`src/rtl/wrr_pkg.sv`:
```
// Shared defaults and types for the weighted round-robin credit arbiter.
package wrr_pkg;

    localparam int DEF_NREQ          = 4;
    localparam int BID_W             = 4;
    localparam int DEF_CREDIT_W      = 10;
    localparam int DEF_CREDIT_INIT   = 750;
    localparam int DEF_CREDIT_MAX    = 900;
    localparam int DEF_REFILL_AMT    = 750;
    localparam int DEF_REFILL_PERIOD = 400;

    typedef logic [1:0] req_idx_t;

endpackage

```
`src/rtl/wrr_credit.sv`:
```
// One requester's credit balance: saturating debit on grant, clamped refill.
module wrr_credit
    import wrr_pkg::*;
#(
    parameter int CREDIT_W    = DEF_CREDIT_W,
    parameter int CREDIT_INIT = DEF_CREDIT_INIT,
    parameter int CREDIT_MAX  = DEF_CREDIT_MAX,
    parameter int REFILL_AMT  = DEF_REFILL_AMT
) (
    input  logic                clk,
    input  logic                rst,
    input  logic                i_debit,
    input  logic [BID_W-1:0]    i_bid,
    input  logic                i_refill,
    output logic [CREDIT_W-1:0] o_balance
);

    localparam logic [CREDIT_W:0] L_AMT = (CREDIT_W+1)'(REFILL_AMT);
    localparam logic [CREDIT_W:0] L_MAX = (CREDIT_W+1)'(CREDIT_MAX);

    logic [CREDIT_W-1:0] r_bal;
    logic [CREDIT_W-1:0] w_bid_ext;
    logic [CREDIT_W-1:0] w_after_debit;
    logic [CREDIT_W:0]   w_sum;
    logic [CREDIT_W-1:0] w_next;

    assign w_bid_ext = CREDIT_W'(i_bid);

    // Debit floors at zero; refill is applied on top of the post-debit value.
    assign w_after_debit = !i_debit                ? r_bal :
                           (r_bal >= w_bid_ext)    ? r_bal - w_bid_ext : '0;
    assign w_sum         = {1'b0, w_after_debit} + L_AMT;
    assign w_next        = !i_refill        ? w_after_debit :
                           (w_sum > L_MAX)  ? L_MAX[CREDIT_W-1:0] : w_sum[CREDIT_W-1:0];

    always_ff @(posedge clk or posedge rst) begin
        if (rst) r_bal <= CREDIT_W'(CREDIT_INIT);
        else     r_bal <= w_next;
    end

    assign o_balance = r_bal;

endmodule

```
`src/rtl/wrr_arbiter.sv`:
```
// Credit-weighted round-robin arbiter: one registered grant per cycle, periodic refill.
module wrr_arbiter
    import wrr_pkg::*;
#(
    parameter int NREQ          = DEF_NREQ,
    parameter int CREDIT_W      = DEF_CREDIT_W,
    parameter int CREDIT_INIT   = DEF_CREDIT_INIT,
    parameter int CREDIT_MAX    = DEF_CREDIT_MAX,
    parameter int REFILL_AMT    = DEF_REFILL_AMT,
    parameter int REFILL_PERIOD = DEF_REFILL_PERIOD
) (
    input  logic                     clk,
    input  logic                     rst,
    input  logic [NREQ-1:0]          req,
    input  logic [NREQ*BID_W-1:0]    bid,
    input  logic                     res_ready,
    output logic [NREQ-1:0]          gnt,
    output req_idx_t                 gnt_id,
    output logic                     gnt_valid,
    output logic [NREQ*CREDIT_W-1:0] balance,
    output logic                     refill
);

    localparam int CNT_W = $clog2(REFILL_PERIOD);

    logic [CNT_W-1:0] r_refill_cnt;
    logic             w_refill_edge;
    req_idx_t         r_last;
    logic [NREQ-1:0]  w_afford;
    logic [NREQ-1:0]  w_elig;
    logic [NREQ-1:0]  w_debit;
    logic             w_arb;
    req_idx_t         w_win;
    logic [NREQ-1:0]  r_gnt;
    req_idx_t         r_gnt_id;
    logic             r_gnt_valid;
    logic             r_refill;

    assign w_refill_edge = (r_refill_cnt == CNT_W'(REFILL_PERIOD - 1));

    always_ff @(posedge clk or posedge rst) begin
        if (rst)                r_refill_cnt <= '0;
        else if (w_refill_edge) r_refill_cnt <= '0;
        else                    r_refill_cnt <= r_refill_cnt + 1'b1;
    end

    for (genvar i = 0; i < NREQ; i++) begin : g_req
        assign w_afford[i] = balance[i*CREDIT_W +: CREDIT_W] >= CREDIT_W'(bid[i*BID_W +: BID_W]);
        assign w_debit[i]  = w_arb && (w_win == req_idx_t'(i));

        wrr_credit #(
            .CREDIT_W   (CREDIT_W),
            .CREDIT_INIT(CREDIT_INIT),
            .CREDIT_MAX (CREDIT_MAX),
            .REFILL_AMT (REFILL_AMT)
        ) u_credit (
            .clk      (clk),
            .rst      (rst),
            .i_debit  (w_debit[i]),
            .i_bid    (bid[i*BID_W +: BID_W]),
            .i_refill (w_refill_edge),
            .o_balance(balance[i*CREDIT_W +: CREDIT_W])
        );
    end

    // Starvation guard: if nobody can afford their bid, any requester may win.
    assign w_elig = (|(req & w_afford)) ? (req & w_afford) : req;
    assign w_arb  = res_ready && (|req);

    always_comb begin
        logic     w_found;
        req_idx_t w_idx;
        w_win   = r_last;
        w_found = 1'b0;
        w_idx   = r_last;
        for (int k = 1; k <= NREQ; k++) begin
            w_idx = req_idx_t'((int'(r_last) + k) % NREQ);
            if (!w_found && w_elig[w_idx]) begin
                w_win   = w_idx;
                w_found = 1'b1;
            end
        end
    end

    always_ff @(posedge clk or posedge rst) begin
        if (rst) begin
            r_gnt       <= '0;
            r_gnt_id    <= '0;
            r_gnt_valid <= 1'b0;
            r_last      <= req_idx_t'(NREQ - 1);
            r_refill    <= 1'b0;
        end else begin
            r_gnt       <= w_debit;
            r_gnt_valid <= w_arb;
            r_refill    <= w_refill_edge;
            if (w_arb) begin
                r_gnt_id <= w_win;
                r_last   <= w_win;
            end
        end
    end

    assign gnt       = r_gnt;
    assign gnt_id    = r_gnt_id;
    assign gnt_valid = r_gnt_valid;
    assign refill    = r_refill;

endmodule

```
`config.mk`:
```
export PLATFORM = asap7
export DESIGN_NAME = wrr_arbiter
export DESIGN_NICKNAME = d
export VERILOG_FILES = /design/src/rtl/wrr_pkg.sv /design/src/rtl/wrr_credit.sv /design/src/rtl/wrr_arbiter.sv
export SDC_FILE = /design/constraint.sdc
export NUM_CORES = 1
export LEC_CHECK = 0
export BUFFER_PORTS_ARGS = -buffer_cell BUFx4_ASAP7_75t_R
export CELL_PAD_IN_SITES_DETAIL_PLACEMENT = 1
export CELL_PAD_IN_SITES_GLOBAL_PLACEMENT = 2
export CORE_ASPECT_RATIO = 0.75
export CORE_UTILIZATION = 39
export CORNER = WC
export DETAILED_ROUTE_END_ITERATION = 6
export PLACE_DENSITY = 0.87
export SLEW_MARGIN = 20
export SYNTH_ARGS = -nofsm -noshare
export SYNTH_HDL_FRONTEND = slang
export SYNTH_SLANG_ARGS = --single-unit
```
`constraint.sdc`:
```
# times in ps, capacitances in fF
create_clock -name clk -period 1390 [get_ports clk]
set_input_delay 139 -clock clk [delete_from_list [all_inputs] [get_ports clk]]
set_output_delay 139 -clock clk [all_outputs]
set_load 2 [all_outputs]
```
==> flow_metrics.env, run 1 <==
export IMPL_status="finished, final reports clean"
export IMPL_endpoint="g_req[3].u_credit.o_balance[6]$_DFF_PP1_"
export IMPL_grt_overflow=0
export IMPL_period_share_pct=86.06
export IMPL_fillers=1284
export IMPL_cp_common_cell="OA211x2"
export IMPL_synth_flop_cell="DFFASRHQNx1"
export IMPL_num_rows=44
export IMPL_place_port_buffers=70
export IMPL_dpl_hpwl_um=1409
export IMPL_period_minus_slack_ps=1196
export IMPL_min_path_type="reg -> reg"
export IMPL_cts_resized=0
export IMPL_async_reset_ff_share_pct=100.0
export IMPL_cts_post_setup_buffers_inserted=0
export IMPL_fmax_ghz=0.8359
export IMPL_layout_commonest_cell="BUFx4"
export IMPL_routed_wl_um=1811
export IMPL_insertion_delay_ps=96
export IMPL_crit_path_cell_trace="INVx1, FAx1, MAJx2, MAJx2, AND3x2, AO32x1, OA211x2, OR4x1, OA211x2, AOI221x1, BUFx2, AO21x1, INVx6, AND2x4, OA211x2, OR4x1, AND3x1, XOR2x2, OA21x2"
export IMPL_track_usage_pct=8.859
export IMPL_die_width_um=17.98
export IMPL_diodes=0
export IMPL_core_area_um2=189.2
export IMPL_fin_tns_setup_ps=0
export IMPL_power_leakage_uw=0.9038
export IMPL_r2r_slack_ps=194
export IMPL_ys_seq_elements=59
export IMPL_path_class="reg -> reg"
export IMPL_grt_pass1_wl_um=2830
export IMPL_critPathRequiredTime_ps=1459
export IMPL_worstReg2RegEnd="g_req[3].u_credit.o_balance[6]$_DFF_PP1_"
export IMPL_initial_core_util_pct=39.46
export IMPL_syn_avg_cell_area_um2=0.1292
export IMPL_arrival_ps=1265
export IMPL_final_hold_violation_count=0
export IMPL_powerDensity_nw_per_um2=3725
export IMPL_max_cap_viol_count=0
export IMPL_cts_tree="done"
export IMPL_firstDrtPassIters=4
export IMPL_clock_skew_final_ps=7.944
export IMPL_clockBufferDepth=2
export IMPL_grt_max_degree=32
export IMPL_syn_area_um2=74.68
export IMPL_h_tree_depth=3
export IMPL_die_area_um2=251.4
export IMPL_path_max_fanout=16
export IMPL_cts_buffers_inserted=9
export IMPL_ant_nets=0
export IMPL_slew_viol_final=0
export IMPL_die_h_um=13.98
export IMPL_wl_per_cell_um=2.267
export IMPL_endpoint_kind="register"
export IMPL_seq_area_frac_synth_pct=29.95
export IMPL_syn_inst=578
export IMPL_tightestPinTransition_ps=223.6
export IMPL_place_congestion=0.5612
export IMPL_cp_start_kind="register"
export IMPL_yosys_warnings=1
export IMPL_nets=735
export IMPL_crit_path_start="g_req[3].u_credit.o_balance[1]$_DFF_PP1_"
export IMPL_r2r_cells=19
export IMPL_drt_iter0_markers=111
export IMPL_cts_sinks=59
export IMPL_regToRegStartpoint="g_req[3].u_credit.o_balance[1]$_DFF_PP1_"
export IMPL_drive_gt1_share_pct=34.04
export IMPL_clkTransAtPathRegs_ps=38
export IMPL_grt_setup_unrepaired="no"
export IMPL_setup_violations=0
export IMPL_vdd_drop_max_uv=1150
export IMPL_cts_root_buf="BUFx4"
export IMPL_io_pins=71
export IMPL_yosysUniqueCellTypes=47
export IMPL_drc_errors=0
export IMPL_synthToLayoutAreaGrowth_pct=17.77
export IMPL_cts_hold_buf=0
export IMPL_first_global_vias=5478
export IMPL_vias=5927
export IMPL_whs_ps=82.58
export IMPL_slowest_delay_ps=123
export IMPL_maxSlewHeadroom_pct=30.13
export IMPL_final_cell_mix="BUFx4 (79), INVx1 (71), DFFASRHQNx1 (59), TIEHIx1 (59), AO21x1 (49)"
export IMPL_routed_via_density=7.418
export IMPL_slowest_stage="DFFASRHQNx1"
## how the worst min path moves through the flow
stage                          startpoint                         to  slack [ps]  cells past startpoint
floorplan           gnt_id[0]$_DFFE_PP0P_      gnt_id[0]$_DFFE_PP0P_          79                      1
global placement    gnt_id[0]$_DFFE_PP0P_      gnt_id[0]$_DFFE_PP0P_          83                      1
detailed placement  gnt_id[0]$_DFFE_PP0P_      gnt_id[0]$_DFFE_PP0P_          84                      1
CTS                 gnt_id[0]$_DFFE_PP0P_      gnt_id[0]$_DFFE_PP0P_          83                      1
global route                          rst  r_refill_cnt[2]$_DFF_PP0_          86                      2
finish              gnt_id[0]$_DFFE_PP0P_      gnt_id[0]$_DFFE_PP0P_          83                      1
## cells by family after synthesis
logic type,Yosys count,share of synthesized area (%)
simple gates,199,24.72
other cells,1,0.05857
xor+xnor,42,9.196
compound gates,168,26.10
flops,59,29.95
fa+ha+maj,16,3.397
buf+inv,93,6.579
## sequential cells by signal, indices dropped and copies added, names as in the netlist
name	cells
g_req.u_credit.o_balance	40
r_refill_cnt	9
gnt	4
gnt_id	2
r_last	2
gnt_valid	1
refill	1
## critical path: cells and delay by family, from the launching register on
family / cells / cell delay, ps
simple gates: 5 / 303
fa+ha+maj: 3 / 162
flops: 1 / 123
buf+inv: 3 / 148
xor+xnor: 1 / 51
compound gates: 7 / 375
## per-layer routing
| layer | global-route usage (%) | wire length [um] | up-vias |
|---|---|---|---|
| M5 | 2.183 | 46 | 0 |
| M2 | 22.03 | 757 | 3333 |
| M1 | - | - | 2186 |
| M7 | 0 | 0 | - |
| M3 | 16.83 | 840 | 352 |
| M6 | 0 | 0 | 0 |
| M4 | 2.151 | 167 | 56 |
## through the flow
step | total power, uW | utilization [%] | instance area, um^2 | setup WS [ps] | instances
floorplan | 251.0 | - | 77.22 | 294.1 | 636
global placement | 293.2 | 45.32 | 85.76 | 182.3 | 781
detailed placement | 296.4 | 45.32 | 85.76 | 165.8 | 781
CTS | 328.0 | 46.32 | 87.66 | 199.2 | 797
global route | 341.1 | 46.47 | 87.95 | 157.2 | 799
finish | 327.6 | 46.47 | 87.95 | 193.8 | 799
## power by group
group / internal, uW / switching, uW / leakage [uW] / total, uW
clock: 13.5 / 17.8 / 0.0284 / 31.3
sequential: 58.9 / 20.8 / 0.144 / 79.9
combinational: 109 / 107 / 0.731 / 216
## layout make-up
cell class / instances / area (um^2) / share of cell area (%)
clock buffer: 10 / 1.123 / 1.277
clock inverter: 6 / 0.7727 / 0.8786
inverter: 77 / 3.528 / 4.012
multi-input combinational: 425 / 47.36 / 53.85
sequential: 59 / 22.37 / 25.43
tap: 88 / 2.566 / 2.918
tie: 59 / 2.581 / 2.934
timing repair buffer: 75 / 7.655 / 8.704
## cell usage after synthesis (3+ instances only)
cell,instances,area [um^2]
OR3x1,20,1.750
INVx1,72,3.149
AO21x1,49,4.287
OA21x2,33,3.368
NOR2x1,16,1.400
OA211x2,12,1.400
FAx1,6,1.225
XNOR2x1,8,1.400
DFFASRHQNx1,59,22.37
AND3x1,37,3.237
XOR2x2,15,2.406
AOI22x1,4,0.5832
NAND3x1,3,0.4811
OAI21x1,18,2.100
AOI21x1,18,2.100
NOR3x1,4,0.6415
BUFx2,9,0.6561
XNOR2x2,18,2.887
AND4x1,11,1.123
AO221x1,6,0.8748
AOI221x1,6,1.225
INVx2,4,0.2333
NAND2x1,46,4.024
AND2x2,37,3.237
OR4x1,12,1.225
AO31x2,4,0.9331
AO32x1,6,0.6998
MAJx2,10,1.312
AO22x1,4,0.5249
OR2x2,6,0.5249
BUFx3,4,0.3499
Note: power is estimated with default switching activity, not from simulation.
==> run 2, diff against run 1 <==
--- a/config.mk
+++ b/config.mk
@@ -9,9 +9,11 @@
 export CELL_PAD_IN_SITES_DETAIL_PLACEMENT = 1
 export CELL_PAD_IN_SITES_GLOBAL_PLACEMENT = 2
 export CORE_ASPECT_RATIO = 0.75
+export CORE_MARGIN = 1.2
 export CORE_UTILIZATION = 39
 export CORNER = WC
 export DETAILED_ROUTE_END_ITERATION = 6
+export HOLD_SLACK_MARGIN = 15.0
 export PLACE_DENSITY = 0.87
 export SLEW_MARGIN = 20
 export SYNTH_ARGS = -nofsm -noshare
==> flow_metrics.env, run 2 (synthesis gave the netlist of run 1 again) <==
export IMPL_seqPwrFrac_pct=24.1
export IMPL_h_tree_depth=3
export IMPL_largest_register_ff_count=40
export IMPL_p_sw_uw=142.8
export IMPL_p_clk_share_pct=10.2
export IMPL_slowest_stage="DFFASRHQNx1"
export IMPL_layout_cells_non_filler=795
export IMPL_arrival_ps=1215
export IMPL_whs_path_depth=1
export IMPL_final_cell_mix="BUFx4 (79), INVx1 (71), DFFASRHQNx1 (59), TIEHIx1 (59), AO21x1 (49)"
export IMPL_drt_iter0_markers=86
export IMPL_fmax_ghz=0.8672
export IMPL_status="finished, final reports clean"
export IMPL_vdd_drop_max_uv=1254
export IMPL_io_pins=71
export IMPL_die_width_um=18.38
export IMPL_die_h_um=14.38
export IMPL_cts_resized=0
export IMPL_routed_wl_um=1833
export IMPL_regToRegStartpoint="g_req[3].u_credit.o_balance[1]$_DFF_PP1_"
export IMPL_p_sw_share_pct=43.23
export IMPL_hp_start="gnt_id[0]$_DFFE_PP0P_"
export IMPL_place_ws_ps=197.9
export IMPL_cts_sinks=59
export IMPL_firstDrtPassIters=4
export IMPL_r2r_slack_ps=237
export IMPL_cts_hold_buf=0
export IMPL_die_area_um2=264.3
export IMPL_cts_buffers_inserted=9
export IMPL_crit_path_cell_trace="INVx1, FAx1, MAJx2, MAJx2, AND3x2, AO32x1, OA211x2, OR4x1, NOR3x1, OR4x1, AO21x1, INVx6, AND2x4, OA211x2, OR4x1, AND3x1, XOR2x2, OA21x2"
export IMPL_drive_gt1_share_pct=33.85
export IMPL_synthToLayoutAreaGrowth_pct=17.34
export IMPL_powerDensity_nw_per_um2=3771
export IMPL_maxSlewHeadroom_pct=29.45
export IMPL_critPathBufInv=2
export IMPL_r2r_cells=18
export IMPL_period_minus_slack_ps=1153
export IMPL_drc_errors=0
export IMPL_fin_tns_setup_ps=0
export IMPL_holdPathEnd="gnt_id[0]$_DFFE_PP0P_"
export IMPL_path_class="reg -> reg"
export IMPL_grt_max_degree=35
export IMPL_nets=733
export IMPL_path_max_fanout=16
export IMPL_tightestPinTransition_ps=225.8
export IMPL_dr_wl_m4_um=158
export IMPL_grt_setup_unrepaired="no"
export IMPL_worstReg2RegEnd="g_req[3].u_credit.o_balance[6]$_DFF_PP1_"
export IMPL_min_path_type="reg -> reg"
export IMPL_final_hold_violation_count=0
export IMPL_grt_overflow=0
export IMPL_initial_core_util_pct=40.38
export IMPL_cts_post_setup_buffers_inserted=0
export IMPL_critPathRequiredTime_ps=1452
export IMPL_p_int_uw=186.7
export IMPL_whs_ps=83.34
export IMPL_total_power_uw=330.4
export IMPL_clkTransAtPathRegs_ps=31
export IMPL_slew_viol_final=0
export IMPL_cts_root_buf="BUFx4"
export IMPL_insertion_delay_ps=93
export IMPL_setup_violations=0
export IMPL_max_cap_viol_count=0
export IMPL_period_share_pct=82.96
export IMPL_grt_pass1_wl_um=2924
export IMPL_cp_start_kind="register"
export IMPL_core_area_um2=184.9
export IMPL_place_congestion=0.5540
export IMPL_vias=5994
export IMPL_diodes=0
export IMPL_track_usage_pct=8.453
export IMPL_wl_m2_um=769
export IMPL_dp_cells=779
export IMPL_endpoint_kind="register"
export IMPL_cts_tree="done"
export IMPL_wl_per_cell_um=2.306
export IMPL_routed_via_density=7.540
export IMPL_first_global_vias=5597
export IMPL_clock_skew_final_ps=6.951
export IMPL_dpl_hpwl_um=1452
export IMPL_power_frac_comb_pct=65.7
export IMPL_num_rows=43
export IMPL_slowest_delay_ps=124
export IMPL_cp_common_cell="OR4x1"
export IMPL_clockBufferDepth=2
export IMPL_wl_m3_um=857
export IMPL_power_leakage_uw=0.9034
export IMPL_place_port_buffers=70
export IMPL_cpLargestDelayFamily="simple AND/OR/NAND/NOR gates"
export IMPL_finalWorstSetupSlack_ps=236.8
export IMPL_layout_commonest_cell="BUFx4"
export IMPL_ant_nets=0
==> run 2: stage by stage <==
step	area, um^2	util, %
after floorplan	77.22	-
after global placement	85.70	46.34
after detailed placement	85.70	46.34
after CTS	87.63	47.38
after global routing	87.63	47.38
final	87.63	47.38
==> run 2: layout make-up <==
class / instances / area (um^2)
fillers: 1256 / 97.32
multi-input cells: 425 / 47.36
flip-flops and latches: 59 / 22.37
repair buffers: 73 / 7.363
inverters: 77 / 3.528
tie cells: 59 / 2.581
well taps: 86 / 2.508
clock buffers: 14 / 1.750
clock inverters: 2 / 0.1750
==> run 2: power by group through the flow <==
stage,Clock [uW],Combinational (uW),Sequential [uW]
after global routing,35.5,229,81.5
after CTS,34.2,218,79.7
after floorplan,0,175,75.5
after detailed placement,0,217,80.6
final,33.7,217,79.6
after global placement,0,214,80.3
==> run 2: worst max-delay path by stage <==
stage,end,start,depth (start not counted),slack [ps]
after global placement,g_req[3].u_credit.o_balance[6]$_DFF_PP1_,bid[0],18,218
final,g_req[3].u_credit.o_balance[6]$_DFF_PP1_,g_req[3].u_credit.o_balance[1]$_DFF_PP1_,18,237
after global routing,g_req[3].u_credit.o_balance[6]$_DFF_PP1_,g_req[3].u_credit.o_balance[1]$_DFF_PP1_,18,195
after detailed placement,g_req[3].u_credit.o_balance[6]$_DFF_PP1_,bid[0],18,198
after floorplan,g_req[3].u_credit.o_balance[6]$_DFF_PP1_,g_req[3].u_credit.o_balance[1]$_DFF_PP1_,19,294
after CTS,g_req[3].u_credit.o_balance[6]$_DFF_PP1_,g_req[3].u_credit.o_balance[1]$_DFF_PP1_,18,238
==> run 2: routing by layer <==
| metal | GRT usage, % | vias to the layer above | part of all wire [%] |
|---|---|---|---|
| M7 | 0 | - | 0 |
| M6 | 0 | 0 | 0 |
| M5 | 1.979 | 0 | 2.6 |
| M4 | 2.329 | 46 | 8.6 |
| M3 | 15.93 | 343 | 47 |
| M2 | 21.06 | 3422 | 42 |
| M1 | - | 2183 | - |
